$ cat src/rtl/spi_pkg.sv
// Shared types and helpers for the SPI frame slave: FSM state encoding,
// frame-width computation and a saturating 8-bit increment.
package spi_pkg;

    typedef enum logic [1:0] {
        ST_WAIT_IDLE,
        ST_IDLE,
        ST_ACTIVE,
        ST_COMMIT
    } state_t;

    function automatic int frame_width(input int addr_width, input int data_width);
        return 1 + addr_width + data_width;
    endfunction

    function automatic logic [7:0] sat_inc8(input logic [7:0] value);
        return (value == 8'hFF) ? value : value + 8'd1;
    endfunction

endpackage

$ cat src/rtl/spi_frame_slave_sample_fifo.sv
// Sample FIFO feeding the SPI transmit register. A pop of an empty FIFO is
// ignored here (the caller counts it); a push while full is accepted only
// when a pop frees a slot in the same cycle.
module sample_fifo #(
    parameter int DATA_WIDTH = 16,
    parameter int FIFO_DEPTH = 4
) (
    input  logic                  i_Clock,
    input  logic                  i_Reset,
    input  logic                  push_i,
    input  logic [DATA_WIDTH-1:0] data_i,
    input  logic                  pop_i,
    output logic [DATA_WIDTH-1:0] data_o,
    output logic                  full_o,
    output logic                  empty_o
);

    localparam int PW = $clog2(FIFO_DEPTH);
    localparam logic [PW-1:0] PTR_ONE = PW'(1);
    localparam logic [PW:0]   CNT_ONE = (PW + 1)'(1);
    localparam logic [PW:0]   CNT_MAX = (PW + 1)'(FIFO_DEPTH);

    logic [DATA_WIDTH-1:0] mem_q [FIFO_DEPTH];
    logic [PW-1:0]         wr_ptr_q;
    logic [PW-1:0]         rd_ptr_q;
    logic [PW:0]           count_q;
    logic                  do_push;
    logic                  do_pop;

    assign full_o  = (count_q == CNT_MAX);
    assign empty_o = (count_q == '0);
    assign do_pop  = pop_i & ~empty_o;
    assign do_push = push_i & (~full_o | do_pop);
    assign data_o  = mem_q[rd_ptr_q];

    always_ff @(posedge i_Clock) begin
        if (do_push) begin
            mem_q[wr_ptr_q] <= data_i;
        end
    end

    always_ff @(posedge i_Clock) begin
        if (i_Reset) begin
            wr_ptr_q <= '0;
            rd_ptr_q <= '0;
            count_q  <= '0;
        end else begin
            if (do_push) begin
                wr_ptr_q <= wr_ptr_q + PTR_ONE;
            end
            if (do_pop) begin
                rd_ptr_q <= rd_ptr_q + PTR_ONE;
            end
            case ({do_push, do_pop})
                2'b10:   count_q <= count_q + CNT_ONE;
                2'b01:   count_q <= count_q - CNT_ONE;
                default: count_q <= count_q;
            endcase
        end
    end

endmodule

$ cat src/rtl/spi_frame_slave.sv
// SPI mode-0 frame slave: receives {write flag, register number, value} frames
// into register-write strobes and streams FIFO samples back on MISO.
//
// state        | meaning
// ST_WAIT_IDLE | after reset, waiting for CS_n high before accepting a frame
// ST_IDLE      | CS_n high, waiting for CS_n falling edge
// ST_ACTIVE    | frame in progress, shifting MOSI in and MISO out
// ST_COMMIT    | one cycle after CS_n rise; write strobe high if frame valid
module spi_frame_slave
    import spi_pkg::*;
#(
    parameter int ADDR_WIDTH = 15,
    parameter int DATA_WIDTH = 16,
    parameter int FIFO_DEPTH = 4
) (
    input  logic                  i_Clock,
    input  logic                  i_Reset,
    input  logic                  i_SampleValid,
    input  logic [DATA_WIDTH-1:0] i_Sample,
    output logic                  o_SampleFull,
    output logic                  o_RegWriteEnable,
    output logic [ADDR_WIDTH-1:0] o_RegWriteNumber,
    output logic [DATA_WIDTH-1:0] o_RegWriteValue,
    output logic [7:0]            o_UnderflowCount,
    output logic [7:0]            o_OverflowCount,
    output logic [7:0]            o_FrameErrorCount,
    input  logic                  i_SPI_CS_n,
    input  logic                  i_SPI_SCK,
    input  logic                  i_SPI_MOSI,
    output logic                  o_SPI_MISO
);

    localparam int FW = frame_width(ADDR_WIDTH, DATA_WIDTH);
    localparam int CW = $clog2(FW + 2);
    localparam logic [CW-1:0] CNT_ONE  = CW'(1);
    localparam logic [CW-1:0] CNT_FULL = CW'(FW);
    localparam logic [CW-1:0] CNT_SAT  = CW'(FW + 1);

    logic cs_meta_q, cs_sync_q, cs_prev_q;
    logic sck_meta_q, sck_sync_q, sck_prev_q;
    logic mosi_meta_q, mosi_sync_q;

    state_t                state_q;
    logic [CW-1:0]         bit_cnt_q;
    logic [FW-1:0]         rx_q;
    logic [DATA_WIDTH-1:0] tx_q;
    logic                  we_q;
    logic [ADDR_WIDTH-1:0] num_q;
    logic [DATA_WIDTH-1:0] val_q;
    logic [7:0]            under_q, over_q, ferr_q;

    logic                  cs_fall, cs_rise, sck_rise, sck_fall;
    logic                  frame_start;
    logic                  overflow_d;
    logic                  fifo_full, fifo_empty;
    logic [DATA_WIDTH-1:0] fifo_head;

    assign cs_fall  =  cs_prev_q & ~cs_sync_q;
    assign cs_rise  = ~cs_prev_q &  cs_sync_q;
    assign sck_rise = ~sck_prev_q &  sck_sync_q;
    assign sck_fall =  sck_prev_q & ~sck_sync_q;

    assign frame_start = (state_q == ST_IDLE) & cs_fall;
    assign overflow_d  = i_SampleValid & fifo_full & ~frame_start;

    sample_fifo #(
        .DATA_WIDTH(DATA_WIDTH),
        .FIFO_DEPTH(FIFO_DEPTH)
    ) u_fifo (
        .i_Clock(i_Clock),
        .i_Reset(i_Reset),
        .push_i (i_SampleValid),
        .data_i (i_Sample),
        .pop_i  (frame_start),
        .data_o (fifo_head),
        .full_o (fifo_full),
        .empty_o(fifo_empty)
    );

    always_ff @(posedge i_Clock) begin
        if (i_Reset) begin
            cs_meta_q   <= 1'b0;
            cs_sync_q   <= 1'b0;
            cs_prev_q   <= 1'b0;
            sck_meta_q  <= 1'b0;
            sck_sync_q  <= 1'b0;
            sck_prev_q  <= 1'b0;
            mosi_meta_q <= 1'b0;
            mosi_sync_q <= 1'b0;
        end else begin
            cs_meta_q   <= i_SPI_CS_n;
            cs_sync_q   <= cs_meta_q;
            cs_prev_q   <= cs_sync_q;
            sck_meta_q  <= i_SPI_SCK;
            sck_sync_q  <= sck_meta_q;
            sck_prev_q  <= sck_sync_q;
            mosi_meta_q <= i_SPI_MOSI;
            mosi_sync_q <= mosi_meta_q;
        end
    end

    always_ff @(posedge i_Clock) begin
        if (i_Reset) begin
            state_q   <= ST_WAIT_IDLE;
            bit_cnt_q <= '0;
            rx_q      <= '0;
            tx_q      <= '0;
            we_q      <= 1'b0;
            num_q     <= '0;
            val_q     <= '0;
            under_q   <= '0;
            over_q    <= '0;
            ferr_q    <= '0;
        end else begin
            we_q <= 1'b0;
            if (overflow_d) begin
                over_q <= sat_inc8(over_q);
            end
            case (state_q)
                ST_WAIT_IDLE: begin
                    if (cs_sync_q) begin
                        state_q <= ST_IDLE;
                    end
                end
                ST_IDLE: begin
                    if (cs_fall) begin
                        state_q   <= ST_ACTIVE;
                        bit_cnt_q <= '0;
                        rx_q      <= '0;
                        tx_q      <= fifo_empty ? '0 : fifo_head;
                        if (fifo_empty) begin
                            under_q <= sat_inc8(under_q);
                        end
                    end
                end
                ST_ACTIVE: begin
                    if (sck_rise) begin
                        rx_q <= {rx_q[FW-2:0], mosi_sync_q};
                        if (bit_cnt_q != CNT_SAT) begin
                            bit_cnt_q <= bit_cnt_q + CNT_ONE;
                        end
                    end
                    if (sck_fall) begin
                        tx_q <= {tx_q[DATA_WIDTH-2:0], 1'b0};
                    end
                    // Strobe is registered here so it is high exactly during COMMIT.
                    if (cs_rise) begin
                        state_q <= ST_COMMIT;
                        if (bit_cnt_q == CNT_FULL) begin
                            if (rx_q[FW-1]) begin
                                we_q  <= 1'b1;
                                num_q <= rx_q[FW-2 -: ADDR_WIDTH];
                                val_q <= rx_q[DATA_WIDTH-1:0];
                            end
                        end else begin
                            ferr_q <= sat_inc8(ferr_q);
                        end
                    end
                end
                ST_COMMIT: begin
                    state_q <= ST_IDLE;
                end
                default: begin
                    state_q <= ST_WAIT_IDLE;
                end
            endcase
        end
    end

    assign o_SampleFull      = fifo_full;
    assign o_RegWriteEnable  = we_q;
    assign o_RegWriteNumber  = num_q;
    assign o_RegWriteValue   = val_q;
    assign o_UnderflowCount  = under_q;
    assign o_OverflowCount   = over_q;
    assign o_FrameErrorCount = ferr_q;
    assign o_SPI_MISO        = (state_q == ST_ACTIVE) ? tx_q[DATA_WIDTH-1] : 1'b0;

endmodule
$ cat config.mk
export PLATFORM = ihp-sg13g2
export DESIGN_NAME = spi_frame_slave
export DESIGN_NICKNAME = d
export VERILOG_FILES = /design/src/rtl/spi_pkg.sv /design/src/rtl/spi_frame_slave_sample_fifo.sv /design/src/rtl/spi_frame_slave.sv
export SDC_FILE = /design/constraint.sdc
export NUM_CORES = 1
export LEC_CHECK = 0
export BUFFER_PORTS_ARGS = -buffer_cell sg13g2_buf_2
export CAP_MARGIN = 10
export CORE_MARGIN = 24
export CORE_UTILIZATION = 60
export DETAILED_ROUTE_END_ITERATION = 7
export PLACE_DENSITY = 0.83
export SLEW_MARGIN = 25
export SYNTH_ARGS = -nofsm -noshare
export SYNTH_HDL_FRONTEND = slang
export SYNTH_SLANG_ARGS = --single-unit
$ cat constraint.sdc
create_clock -name i_Clock -period 1.8 [get_ports i_Clock]
set_input_delay 0.18 -clock i_Clock [delete_from_list [all_inputs] [get_ports i_Clock]]
set_output_delay 0.18 -clock i_Clock [all_outputs]
set_load 0.05 [all_outputs]
# After elaboration in Yosys (flattened, before gate mapping)
# Memory sizes are Yosys's and may differ from the RTL's. A register that Yosys moved wholly into a read port is not among the register bits.
# Cells that the tools add are included.
# word_totals
regBits	127
ram_bits	64
inputBits	22
output_inout_bits	58
word_cells	105
memories	1
# op_classes
add_sub_neg	8
n_eq_ne	17
n_mux	22
bitwise_logic	23
reduce_logical	13
# mem_list
memory	words	word_bits	rd	rd_ports_with_merged_regs	wr	line	rtl
u_fifo.mem_q	4	16	1	1	1	spi_frame_slave_sample_fifo.sv:23	logic [DATA_WIDTH-1:0] mem_q [FIFO_DEPTH];
# op_table
op	n
two-way mux 32 bit	2
case mux 32 bit (2 select lines)	1
two-way mux 16 bit	3
case mux 16 bit (2 select lines)	1
adder 8 x 1 -> 8 bit (second input constant)	3
equality test 8 bit (second input constant)	3
two-way mux 6 bit	3
AND reduction 4 bit	4
inverter 1 bit	13
!= test 2 bit (second input constant)	6
case mux 6 bit (2 select lines)	1
two-way mux 2 bit	5
AND 1 bit	9
AND reduction 3 bit	3
case mux 2 bit (4 select lines)	1
adder 6 x 1 -> 6 bit (second input constant)	1
equality test 2 bit (second input constant)	3
equality test 6 bit (second input constant)	1
!= test 6 bit (second input constant)	1
case mux 3 bit (2 select lines)	1
adder 2 x 1 -> 2 bit (second input constant)	2
equality test 2 x 1 -> 1 bit (second input constant)	2
two-way mux 1 bit	4
nonzero test 2 bit	2
8 further kinds	8

# Depth between registers and ports, before layout
# Gate-level depths: netlist (run 1).
# depth
depth_word	8
depth_mapped	9
mapped_depth_nobuf	5

# By module
# Synthesis (run 1) repeated with hierarchy kept, for this count alone.
# hier_totals
hier_cells	839
hier_area_um2	16772.2
# modules_own_cells
module	n_inst	cells_each	area_per_inst_um2	seq_area_each_um2
spi_frame_slave	1	634	10848.2	5878.7
sample_fifo	1	205	5924.0	3576.2

# Worst setup path after synthesis (run 1)
# No wires, ideal clock.
# synth_timing
path_kind	reg2reg
startpoint	reg u_fifo.count_q[0]
endpoint	mem u_fifo.mem_q[0][10]
setup_time_ns	0.122
arrival_ns	1.232
required_ns	1.678
path_slack_ns	0.446
path_stages_with_launch	10
n_path_buf	4
period_less_slack_ns	1.354
cell_sequence	dfrbpq_1 > buf_8 > nor2_2 > and2_1 > a21o_1 > buf_4 > nand3b_1 > buf_4 > buf_8 > mux2_1
# synth_rtl
element	line	rtl
start: declaration	spi_frame_slave_sample_fifo.sv:26	logic [PW:0] count_q;
start signal: assignment	spi_frame_slave_sample_fifo.sv:55	2'b10: count_q <= count_q + CNT_ONE;
start signal: assignment	spi_frame_slave_sample_fifo.sv:56	2'b01: count_q <= count_q - CNT_ONE;
start signal: assignment	spi_frame_slave_sample_fifo.sv:57	default: count_q <= count_q;
equality test 3 bit	spi_frame_slave_sample_fifo.sv:30	assign full_o = (count_q == CNT_MAX);
named net o_SampleFull	spi_frame_slave.sv:20	output logic o_SampleFull,
inverter 1 bit	spi_frame_slave_sample_fifo.sv:33	assign do_push = push_i & (~full_o | do_pop);
bitwise OR 1 bit	spi_frame_slave_sample_fifo.sv:33	
AND 1 bit	spi_frame_slave_sample_fifo.sv:33	
two-way mux 1 bit	spi_frame_slave_sample_fifo.sv:37	if (do_push) begin
two-way mux 1 bit (not written as such)	spi_frame_slave_sample_fifo.sv:38	mem_q[wr_ptr_q] <= data_i;
end: declaration	spi_frame_slave_sample_fifo.sv:23	
# The timed path passes the listed nets, and every way through them passes these cells.

# Worst setup path after layout (run 1)
# layout_timing
startpoint	reg state_q[1]
endpoint	out o_SPI_MISO
# layout_between
elab_chain_cells	2
# layout_rtl
element	line	rtl
start: declaration	spi_frame_slave.sv:43	state_t state_q;
start signal: assignment	spi_frame_slave.sv:104	state_q <= ST_WAIT_IDLE;
start signal: assignment	spi_frame_slave.sv:122	state_q <= ST_IDLE;
start signal: assignment	spi_frame_slave.sv:127	state_q <= ST_ACTIVE;
equality test 2 bit	spi_frame_slave.sv:177	assign o_SPI_MISO = (state_q == ST_ACTIVE) ? tx_q[DATA_WIDTH-1] : 1'b0;
two-way mux 1 bit	spi_frame_slave.sv:177	
end: declaration	spi_frame_slave.sv:30	output logic o_SPI_MISO
# No other way between the ends.

==> flow_summary.ini, run 1 <==
[global_routing]
antenna_found_initial = 0
gr-total-overflow = 0
grt_pass1_vias = 6545
track_usage_pct = 8.10
grt_max_degree = 17
grt_pass1_wl_um = 42800

[routing]
vias = 6224
postRouteAntennaNets = 0
drc = 0
drt_iter0_drc = 289
first_pass_iters = 4
vias_per_cell = 5.56
wire_per_inst_um = 23.7
wl_um = 26500

[pwr]
p_total_mw = 11.0
power_leakage_nw = 520
powerDensity_nw_per_um2 = 566
vdd_drop_max_v = 0.00866

[cts]
clock-sinks = 193
root_buffer = buf_8
htreeDepth = 5
cts_made_buffers = 49
clk_pin_slew_ns = 0.03
cts_tree = done
max-clock-path-buffers = 3
clk_latency_ns = 0.38

[timing]
max_slew.worst_pin.slew_ns = 0.413
final.period_utilization_pct = 90.6
fmax_mhz = 613
hold_viol = 0
fanout_violations = 1
grt_setup_unrepaired = no
timing.slew.headroom_pct = 83.5
setup_viol = 0
min_period_ns = 1.63
clock-skew-final_ns = 0.00748
tns_ns = 0
final_max_slew_viol_count = 0

[critical_path]
endpoint_kind = output port
cp.arrival_ns = 1.45
setup.worst_path.start_class = register
crit_fanout = 8
critPathRequiredTime_ns = 1.62
critPathKind = register to output port

[floorplanning]
core_area_um2 = 25900
pin_count = 80
nWellTaps = 0
die_w_um = 211
die_height_um = 211
dieArea_um2 = 44600
start_util_pct = 61.7
rows = 42

[cells_and_area]
final_cell_mix = dfrbpq_1, tiehi, nand2_1
antenna_cells = 0
finalNetCount = 1142
nFillCells = 1075
finalNonFillerCells = 1119
syn2layout_area_growth_pct = 22.1
drive_gt1_share_pct = 12.6

[synthesis]
yosys_warnings = 1
syn_avg_cell_area_um2 = 20.3
syn-instance-count = 787
synth_cell_type_count = 34
synth_seq_cells = 193
syn-cell-area_um2 = 16000
ys_seq_area_share_pct = 59.1

[placement]
port_buffers = 79
globalplace.congestion = 0.513
dp.cells = 1066
dp_hpwl_um = 19600

[run]
drv_cap = 0

[worst_hold_path]
worstHoldPathType = input pin to register

[outcome]
outcome = finished, violations left
violations = max-fanout violations
-- cells by family after synthesis --
kind of cell	count (synthesis)	synth area share, %
other	1	0.0454
multiplexers	83	11.4
flip-flops	193	59.1
AO/OA/AOI/OAI	136	8.00
buffers and inverters	80	4.75
XOR/XNOR	22	2.00
AND/OR/NAND/NOR	272	14.7
-- through the flow --
stage / utilization (%) / area [µm²] / setup slack (ns) / hold slack [ns]
floorplan: - / 17400 / 0.446 / 0.246
global placement: 69.4 / 18000 / 0.327 / 0.250
detailed placement: 69.4 / 18000 / 0.270 / 0.250
CTS: 75.4 / 19500 / 0.131 / 0.00566
global route: 75.4 / 19500 / 0.0188 / 0.00318
finish: 75.4 / 19500 / 0.170 / 0.0200
-- path summary, 6_finish.rpt --
check	slack (ns)	cells after the start	from	to
setup / recovery	0.17	4	state_q[1]	o_SPI_MISO
hold / removal	0.02	2	i_Sample[15]	u_fifo.mem_q[3][15]
setup reg to reg	0.19	6	state_q[1]	bit_cnt_q[1]
hold reg to reg	0.25	1	sck_meta_q	sck_sync_q
-- Yosys cell counts, drive strengths merged --
master,number,area (µm²)
dfrbpq,193,9450
nand2,109,795
a21oi,96,871
mux2,67,1220
buf,64,673
nand3,44,399
nor2,41,301
a22oi,19,206
nor2b,18,171
o21ai,18,163
xnor2,18,261
inv,16,87.1
mux4,16,610
nor3,16,167
nor4,11,142
and2,8,72.6
and3,6,76.2
nand3b,6,76.2
nand4,4,43.5
xor2,4,58.1
a21o,3,38.1
and4,3,43.5
or2,3,27.2
nand2b,2,18.1
or3,1,12.7
tiehi,1,7.26
-- power by group --
group	internal [mW]	switching, mW
combinational	0.323	0.218
sequential	6.40	0.178
clock	2.64	1.29
total	9.36	1.69
-- routing by layer --
metal | vias to the layer above | track usage [%] | routed length [µm]
Metal5 | - | 0 | 0
Metal3 | 91 | 12.0 | 10800
Metal1 | 3386 | - | -
Metal4 | 0 | 0 | 336
Metal2 | 2747 | 21.5 | 15300
-- timing repair --
| action | 4_1_cts | 5_1_grt |
|---|---|---|
| hold buffers | 3 | 0 |
| endpoints found under the setup margin | 0 | 0 |
| endpoints found under the hold margin | 3 | 0 |
| resized for setup | 0 | 0 |
| setup buffers | 0 | 0 |
-- cell type report --
cell class	count	area [µm²]	share of cell area, %
tie	193	1400	7.17
clock buffer	49	1500	7.70
clock inverter	1	5.44	0.0279
inverter	16	87.1	0.446
timing repair buffer	154	1310	6.71
multi-input combinational	513	5770	29.5
sequential	193	9450	48.4
-- worst max-delay path: stages (launching register included) --
cell      delay (ns)
dfrbpq_1        0.26
nor2b_1         0.31
buf_1           0.20
and2_1          0.14
buf_2           0.16
-- flip-flops by register name (all words and copies together) (netlist names), 2 cells and up, named ones only --
register	flops
o_FrameErrorCount	8
o_UnderflowCount	8
o_RegWriteNumber	15
o_OverflowCount	8
u_fifo.mem_q	64
u_fifo.count_q	3
u_fifo.wr_ptr_q	2
state_q	2
tx_q	16
o_RegWriteValue	16
rx_q	32
u_fifo.rd_ptr_q	2
bit_cnt_q	6
Note: power is estimated with default switching activity, not from simulation.
==> run 2: changes to the inputs <==
SYNTH_HIERARCHICAL = 1   (was unset)
==> run 2 against run 1 <==
  * The run still ends with max-fanout violations unresolved
  * Clock skew down 0.0023 ns
  * Worst hold slack gained 0.0017 ns
  * Clock power about the same
  * Register-to-register slack improved by 0.12 ns
  * Die area grew 3.8%
  * Critical endpoint unchanged
  * Largest power group unchanged
  * Flip-flop and latch count stayed put
  * Largest cell class unchanged
  * Combinational power is 8.9% higher
  * Non-clock buffer count rose by 27
  * Fmax decreased by 1.6%
  * Synthesized cell count increased by 6.6%
  * Global-route usage up 0.47 points
==> flow_summary.ini, run 2 <==
[outcome]
outcome = finished, violations left
violations = max-fanout violations

[placement]
port_buffers = 79
dp_hpwl_um = 21300
globalplace.congestion = 0.501

[cts]
cts_made_buffers = 49
clk_pin_slew_ns = 0.03
cts_resized = 0
root_buffer = buf_8
htreeDepth = 5
clock-sinks = 193
cts_tree = done
clk_latency_ns = 0.37
max-clock-path-buffers = 3

[floorplanning]
dieArea_um2 = 46300
die_height_um = 215
rows = 43
die_w_um = 215
pin_count = 80
nWellTaps = 0
start_util_pct = 61.8
core_area_um2 = 27200

[global_routing]
grt_pass1_wl_um = 46600
antenna_found_initial = 0
grt_max_degree = 17
track_usage_pct = 8.57
gr-total-overflow = 0
grt_pass1_vias = 7173

[synthesis]
synth_top_area_share_pct = 56.4
syn-cell-area_um2 = 16800
syn_avg_cell_area_um2 = 20.0
synth_seq_cells = 193
syn-instance-count = 839
synth.largest_area_cell = dfrbpq_1
synth_most_common_cell = dfrbpq_1
ys_top_cells_by_count = dfrbpq_1, a21oi_1, nand2_1
synth_cell_type_count = 38
ys.flop_type = dfrbpq_1
netlist_top_cells_area = dfrbpq_1, mux2_1, a21oi_1
ys_seq_area_share_pct = 56.4
yosys_warnings = 4

[cells_and_area]
final_cell_mix = dfrbpq_1, tiehi, a21oi_1
antenna_cells = 0
syn2layout_area_growth_pct = 22.0
largest_reg_flops = 64
drive_gt1_share_pct = 13.6
nFillCells = 1090
largest-register = u_fifo/mem_q
finalNetCount = 1217
biggestRegsByFlops = u_fifo/mem_q (64), rx_q (32)
finalCoreUtilization_pct = 75.4

[critical_path]
endpoint_kind = output port
cp.arrival_ns = 1.48
path_buf_inv = 3
critPathRequiredTime_ns = 1.62
path_common_cell = buf_1
crit_fanout = 7
cp_top_family = buffers and inverters
setup.worst_path.start_class = register
critPathSlowestCell = dfrbpq_1
critPathKind = register to output port
slowest_delay_ns = 0.26
path_cells = nor2b_2, buf_1, buf_1, and2_1, buf_2

[run]
drv_cap = 0

[worst_hold_path]
worstHoldPathType = input pin to register

[timing]
setup_viol = 0
timing.slew.headroom_pct = 80.7
final_max_slew_viol_count = 0
fanout_violations = 1
clock-skew-final_ns = 0.00519
fmax_mhz = 603
tns_ns = 0
final.period_utilization_pct = 92.1
max_slew.worst_pin.slew_ns = 0.484
min_period_ns = 1.66
hold_viol = 0

[routing]
route.metal3.wl_um = 12300
metal2_length_um = 16100
postRouteAntennaNets = 0
wl_um = 29200
wire_per_inst_um = 24.5
dr_wl_metal4_um = 853
drt_iter0_drc = 262
vias = 6837
vias_per_cell = 5.73
first_pass_iters = 5
drc = 0

[pwr]
power_leakage_nw = 556
vdd_drop_max_v = 0.00966
powerDensity_nw_per_um2 = 544
## run 2: cell type report
type	instances	area (µm²)	share of cell area [%]
timing repair buffer	181	1530	7.50
clock buffer	49	1500	7.35
inverter	16	87.1	0.426
multi-input combinational	561	6470	31.6
tie	193	1400	6.85
sequential	193	9450	46.2
clock inverter	1	5.44	0.0266
## run 2: logic make-up after synthesis
logic type	synth area share, %
flip-flops	56.4
XOR/XNOR	0.519
multiplexers	11.9
AO/OA/AOI/OAI	9.65
other	0.0865
AND/OR/NAND/NOR	16.5
buffers and inverters	4.95
## run 2: per-stage QoR
step / std cells / hold slack (ns) / total power [mW] / cell area, µm² / worst slack, ns
after global routing: 1194 / 0.000936 / 11.4 / 20500 / -0.00185
after CTS: 1191 / 0.00522 / 11.2 / 20400 / 0.0750
after detailed placement: 1137 / 0.255 / 7.22 / 18900 / 0.360
after floorplan: 1030 / 0.233 / 7.05 / 18200 / 0.322
final: 1194 / 0.0217 / 11.1 / 20500 / 0.142
after global placement: 1137 / 0.249 / 7.19 / 18900 / 0.396
## run 2: worst paths after layout
| path | startpoint | to | slack, ns | cells past startpoint |
|---|---|---|---|---|
| setup / recovery | state_q[1] | o_SPI_MISO | 0.14 | 5 |
| hold / removal | i_Sample[7] | u_fifo/mem_q[0][7] | 0.02 | 2 |
| setup reg to reg | cs_sync_q | u_fifo/mem_q[2][11] | 0.31 | 7 |
| hold reg to reg | mosi_meta_q | mosi_sync_q | 0.26 | 1 |
## run 2: where the power goes
group / switching [mW] / internal, mW
registers: 0.180 / 6.43
clock network: 1.30 / 2.64
logic: 0.232 / 0.357
## run 2: metal layers
metal   GRT usage (%)  vias up  share of wire, %
Metal3           12.8      127                42
Metal2           22.1     3053                55
Metal5              0        -                 0
Metal4          0.376        0               2.9
Metal1              -     3657                 -
## run 2: repair_timing
item | in CTS | in global routing
hold endpoints to repair | 4 | 0
setup buffers | 0 | 3
endpoints found under the setup margin | 0 | 1
hold buffers | 4 | 0
==> run 3: changes to the inputs <==
CORE_UTILIZATION = 59   (was 60)
PLACE_DENSITY = 0.82   (was 0.83)
clock period = 1.55 ns   (was 1.8 ns; I/O delays follow)
==> run 3 against run 2 <==
  * The run still ends with max-fanout violations unresolved
  * Register-to-register slack got worse by 0.29 ns
  * Count of clock-buffer cells in the layout unchanged
  * Highest routed layer unchanged
  * Global-route usage decreased by 0.051 points
  * Critical endpoint is now u_fifo/mem_q[0][6]
  * Via count increased by 3.8%
  * Clock skew increased by 0.021 ns
  * Routed wire length increased by 3.2%
  * Sequential share of layout area decreased by 1.2 points
==> flow_summary.ini, run 3 (same netlist as run 2, synthesis figures left out) <==
[outcome]
outcome = finished, violations left
violations = max-fanout violations

[global_routing]
use_metal4_pct = 0.305
grt_pass1_wl_um = 47700
metal3_usage_pct = 12.7
antenna_found_initial = 0
gr-total-overflow = 0
top_usage_layer = Metal2
track_usage_pct = 8.52
grt_pass1_vias = 7269
grt_max_degree = 17
metal2_usage_pct = 22.1

[cells_and_area]
largest_reg_flops = 64
final_cell_mix = tiehi, dfrbpq_1, a21oi_1
antenna_cells = 0
nFillCells = 1078
biggestRegsByFlops = u_fifo/mem_q (64), rx_q (32)
finalNonFillerCells = 1231
largest-register = u_fifo/mem_q
finalNetCount = 1254
drive_gt1_share_pct = 14.5
layout_commonest_cell = tiehi
syn2layout_area_growth_pct = 25.2

[timing]
final.period_utilization_pct = 98.7
min_period_ns = 1.53
setup_viol = 0
fanout_violations = 1
hold_viol = 0
max_slew.worst_pin.slew_ns = 0.407
final_max_slew_viol_count = 0
clock-skew-final_ns = 0.0260
setup_slack_ns = 0.0199
timing.slew.headroom_pct = 83.8
worst_hold_slack_ns = 0.180
grt_setup_unrepaired = yes
fmax_mhz = 654

[pwr]
power_leakage_nw = 552
powerDensity_nw_per_um2 = 617
vdd_drop_max_v = 0.00961
p_total_mw = 13.0

[placement]
dp_hpwl_um = 21600
globalplace.congestion = 0.520
dp.cells = 1151
pre_cts_ws_ns = 0.106
port_buffers = 79

[cts]
cts_tree = done
clk_latency_ns = 0.39
clk_pin_slew_ns = 0.03
root_buffer = buf_8
htreeDepth = 5
clock-sinks = 193
max-clock-path-buffers = 3
cts_made_buffers = 49

[floorplanning]
start_util_pct = 61.2
pin_count = 80
die_height_um = 217
nWellTaps = 0
core_area_um2 = 27400
rows = 43
die_w_um = 217
dieArea_um2 = 46900

[routing]
first_pass_iters = 4
vias_per_cell = 5.77
postRouteAntennaNets = 0
drt_iter0_drc = 407
dr_wl_metal4_um = 1140
vias = 7098
route.metal3.wl_um = 12500
metal2_length_um = 16500
wire_per_inst_um = 24.5
drc = 0
wl_um = 30100

[critical_path]
cp.arrival_ns = 1.78
endpoint_kind = register
critPathKind = register to register
r2r-start = state_q[0]
setup.worst_path.start_class = register
reg2reg_slack_ns = 0.02
critPathRequiredTime_ns = 1.80
rr_endpoint = u_fifo/mem_q[0][6]
crit_fanout = 8
r2r_cells = 7

[worst_hold_path]
worstHoldPathType = input pin to register
hp-start = i_SampleValid
hold-path-cell-count = 4
holdPathEnd = u_fifo/count_q[2]

[run]
drv_cap = 0
run 3: cell types whose count changed in the layout (fill, tap and decap cells not counted), sizes merged:
cell         change
buf             +21
dlygate4sd3     +16
run 3: per-stage QoR:
stage	cell area, µm²	utilization (%)	TNS (ns)
global route	21000	76.7	-0.649
CTS	20900	76.3	0
detailed placement	19000	69.6	0
floorplan	18200	-	0
finish	21000	76.7	0
global placement	19000	69.6	0
run 3: worst max path at each step:
| stage | startpoint | endpoint | slack (ns) |
|---|---|---|---|
| 5_1_grt | state_q[0] | u_fifo/mem_q[0][15] | -0.09 |
| 2_1_floorplan | state_q[0] | u_fifo/mem_q[0][10] | 0.07 |
| 3_3_place_gp | cs_sync_q | u_fifo/mem_q[3][12] | 0.17 |
| 3_5_place_dp | cs_prev_q | rx_q[21] | 0.11 |
| 4_1_cts | state_q[0] | u_fifo/mem_q[3][0] | 0.06 |
| 6_report | state_q[0] | u_fifo/mem_q[0][6] | 0.02 |
run 3: area by class of cell:
type	instances	area (µm²)	area share, %
tie	193	1400	6.67
multi-input combinational	561	6470	30.8
sequential	193	9460	45.0
clock inverter	1	5.44	0.0259
inverter	16	87.1	0.415
timing repair buffer	218	2070	9.86
clock buffer	49	1500	7.16
run 3: power by group:
group / internal, mW / switching [mW] / total (mW)
combinational: 0.444 / 0.280 / 0.724
clock: 3.07 / 1.50 / 4.56
sequential: 7.47 / 0.210 / 7.68
total: 11.0 / 1.99 / 13.0
run 3: routing by layer:
layer | vias to the layer above | share of wire (%)
Metal3 | 174 | 41
Metal2 | 3190 | 55
Metal5 | - | 0
Metal4 | 0 | 3.8
Metal1 | 3734 | -
run 3: critical path, cell delays in order (launching register included):
cell and delay [ns]:
dfrbpq_1 0.23, nand3b_1 0.16, nor2_1 0.16, or2_1 0.13, o21ai_1 0.14, nor3_2 0.10
buf_1 0.26, mux2_1 0.23
run 3: what timing repair did:
action                     CTS  global route
hold endpoints to repair    59             0
hold buffers                20             0
setup endpoints to repair    1            38
pin swaps                    0             3
setup buffers                1             9
gates cloned                 0             0
gates resized for setup      2             4
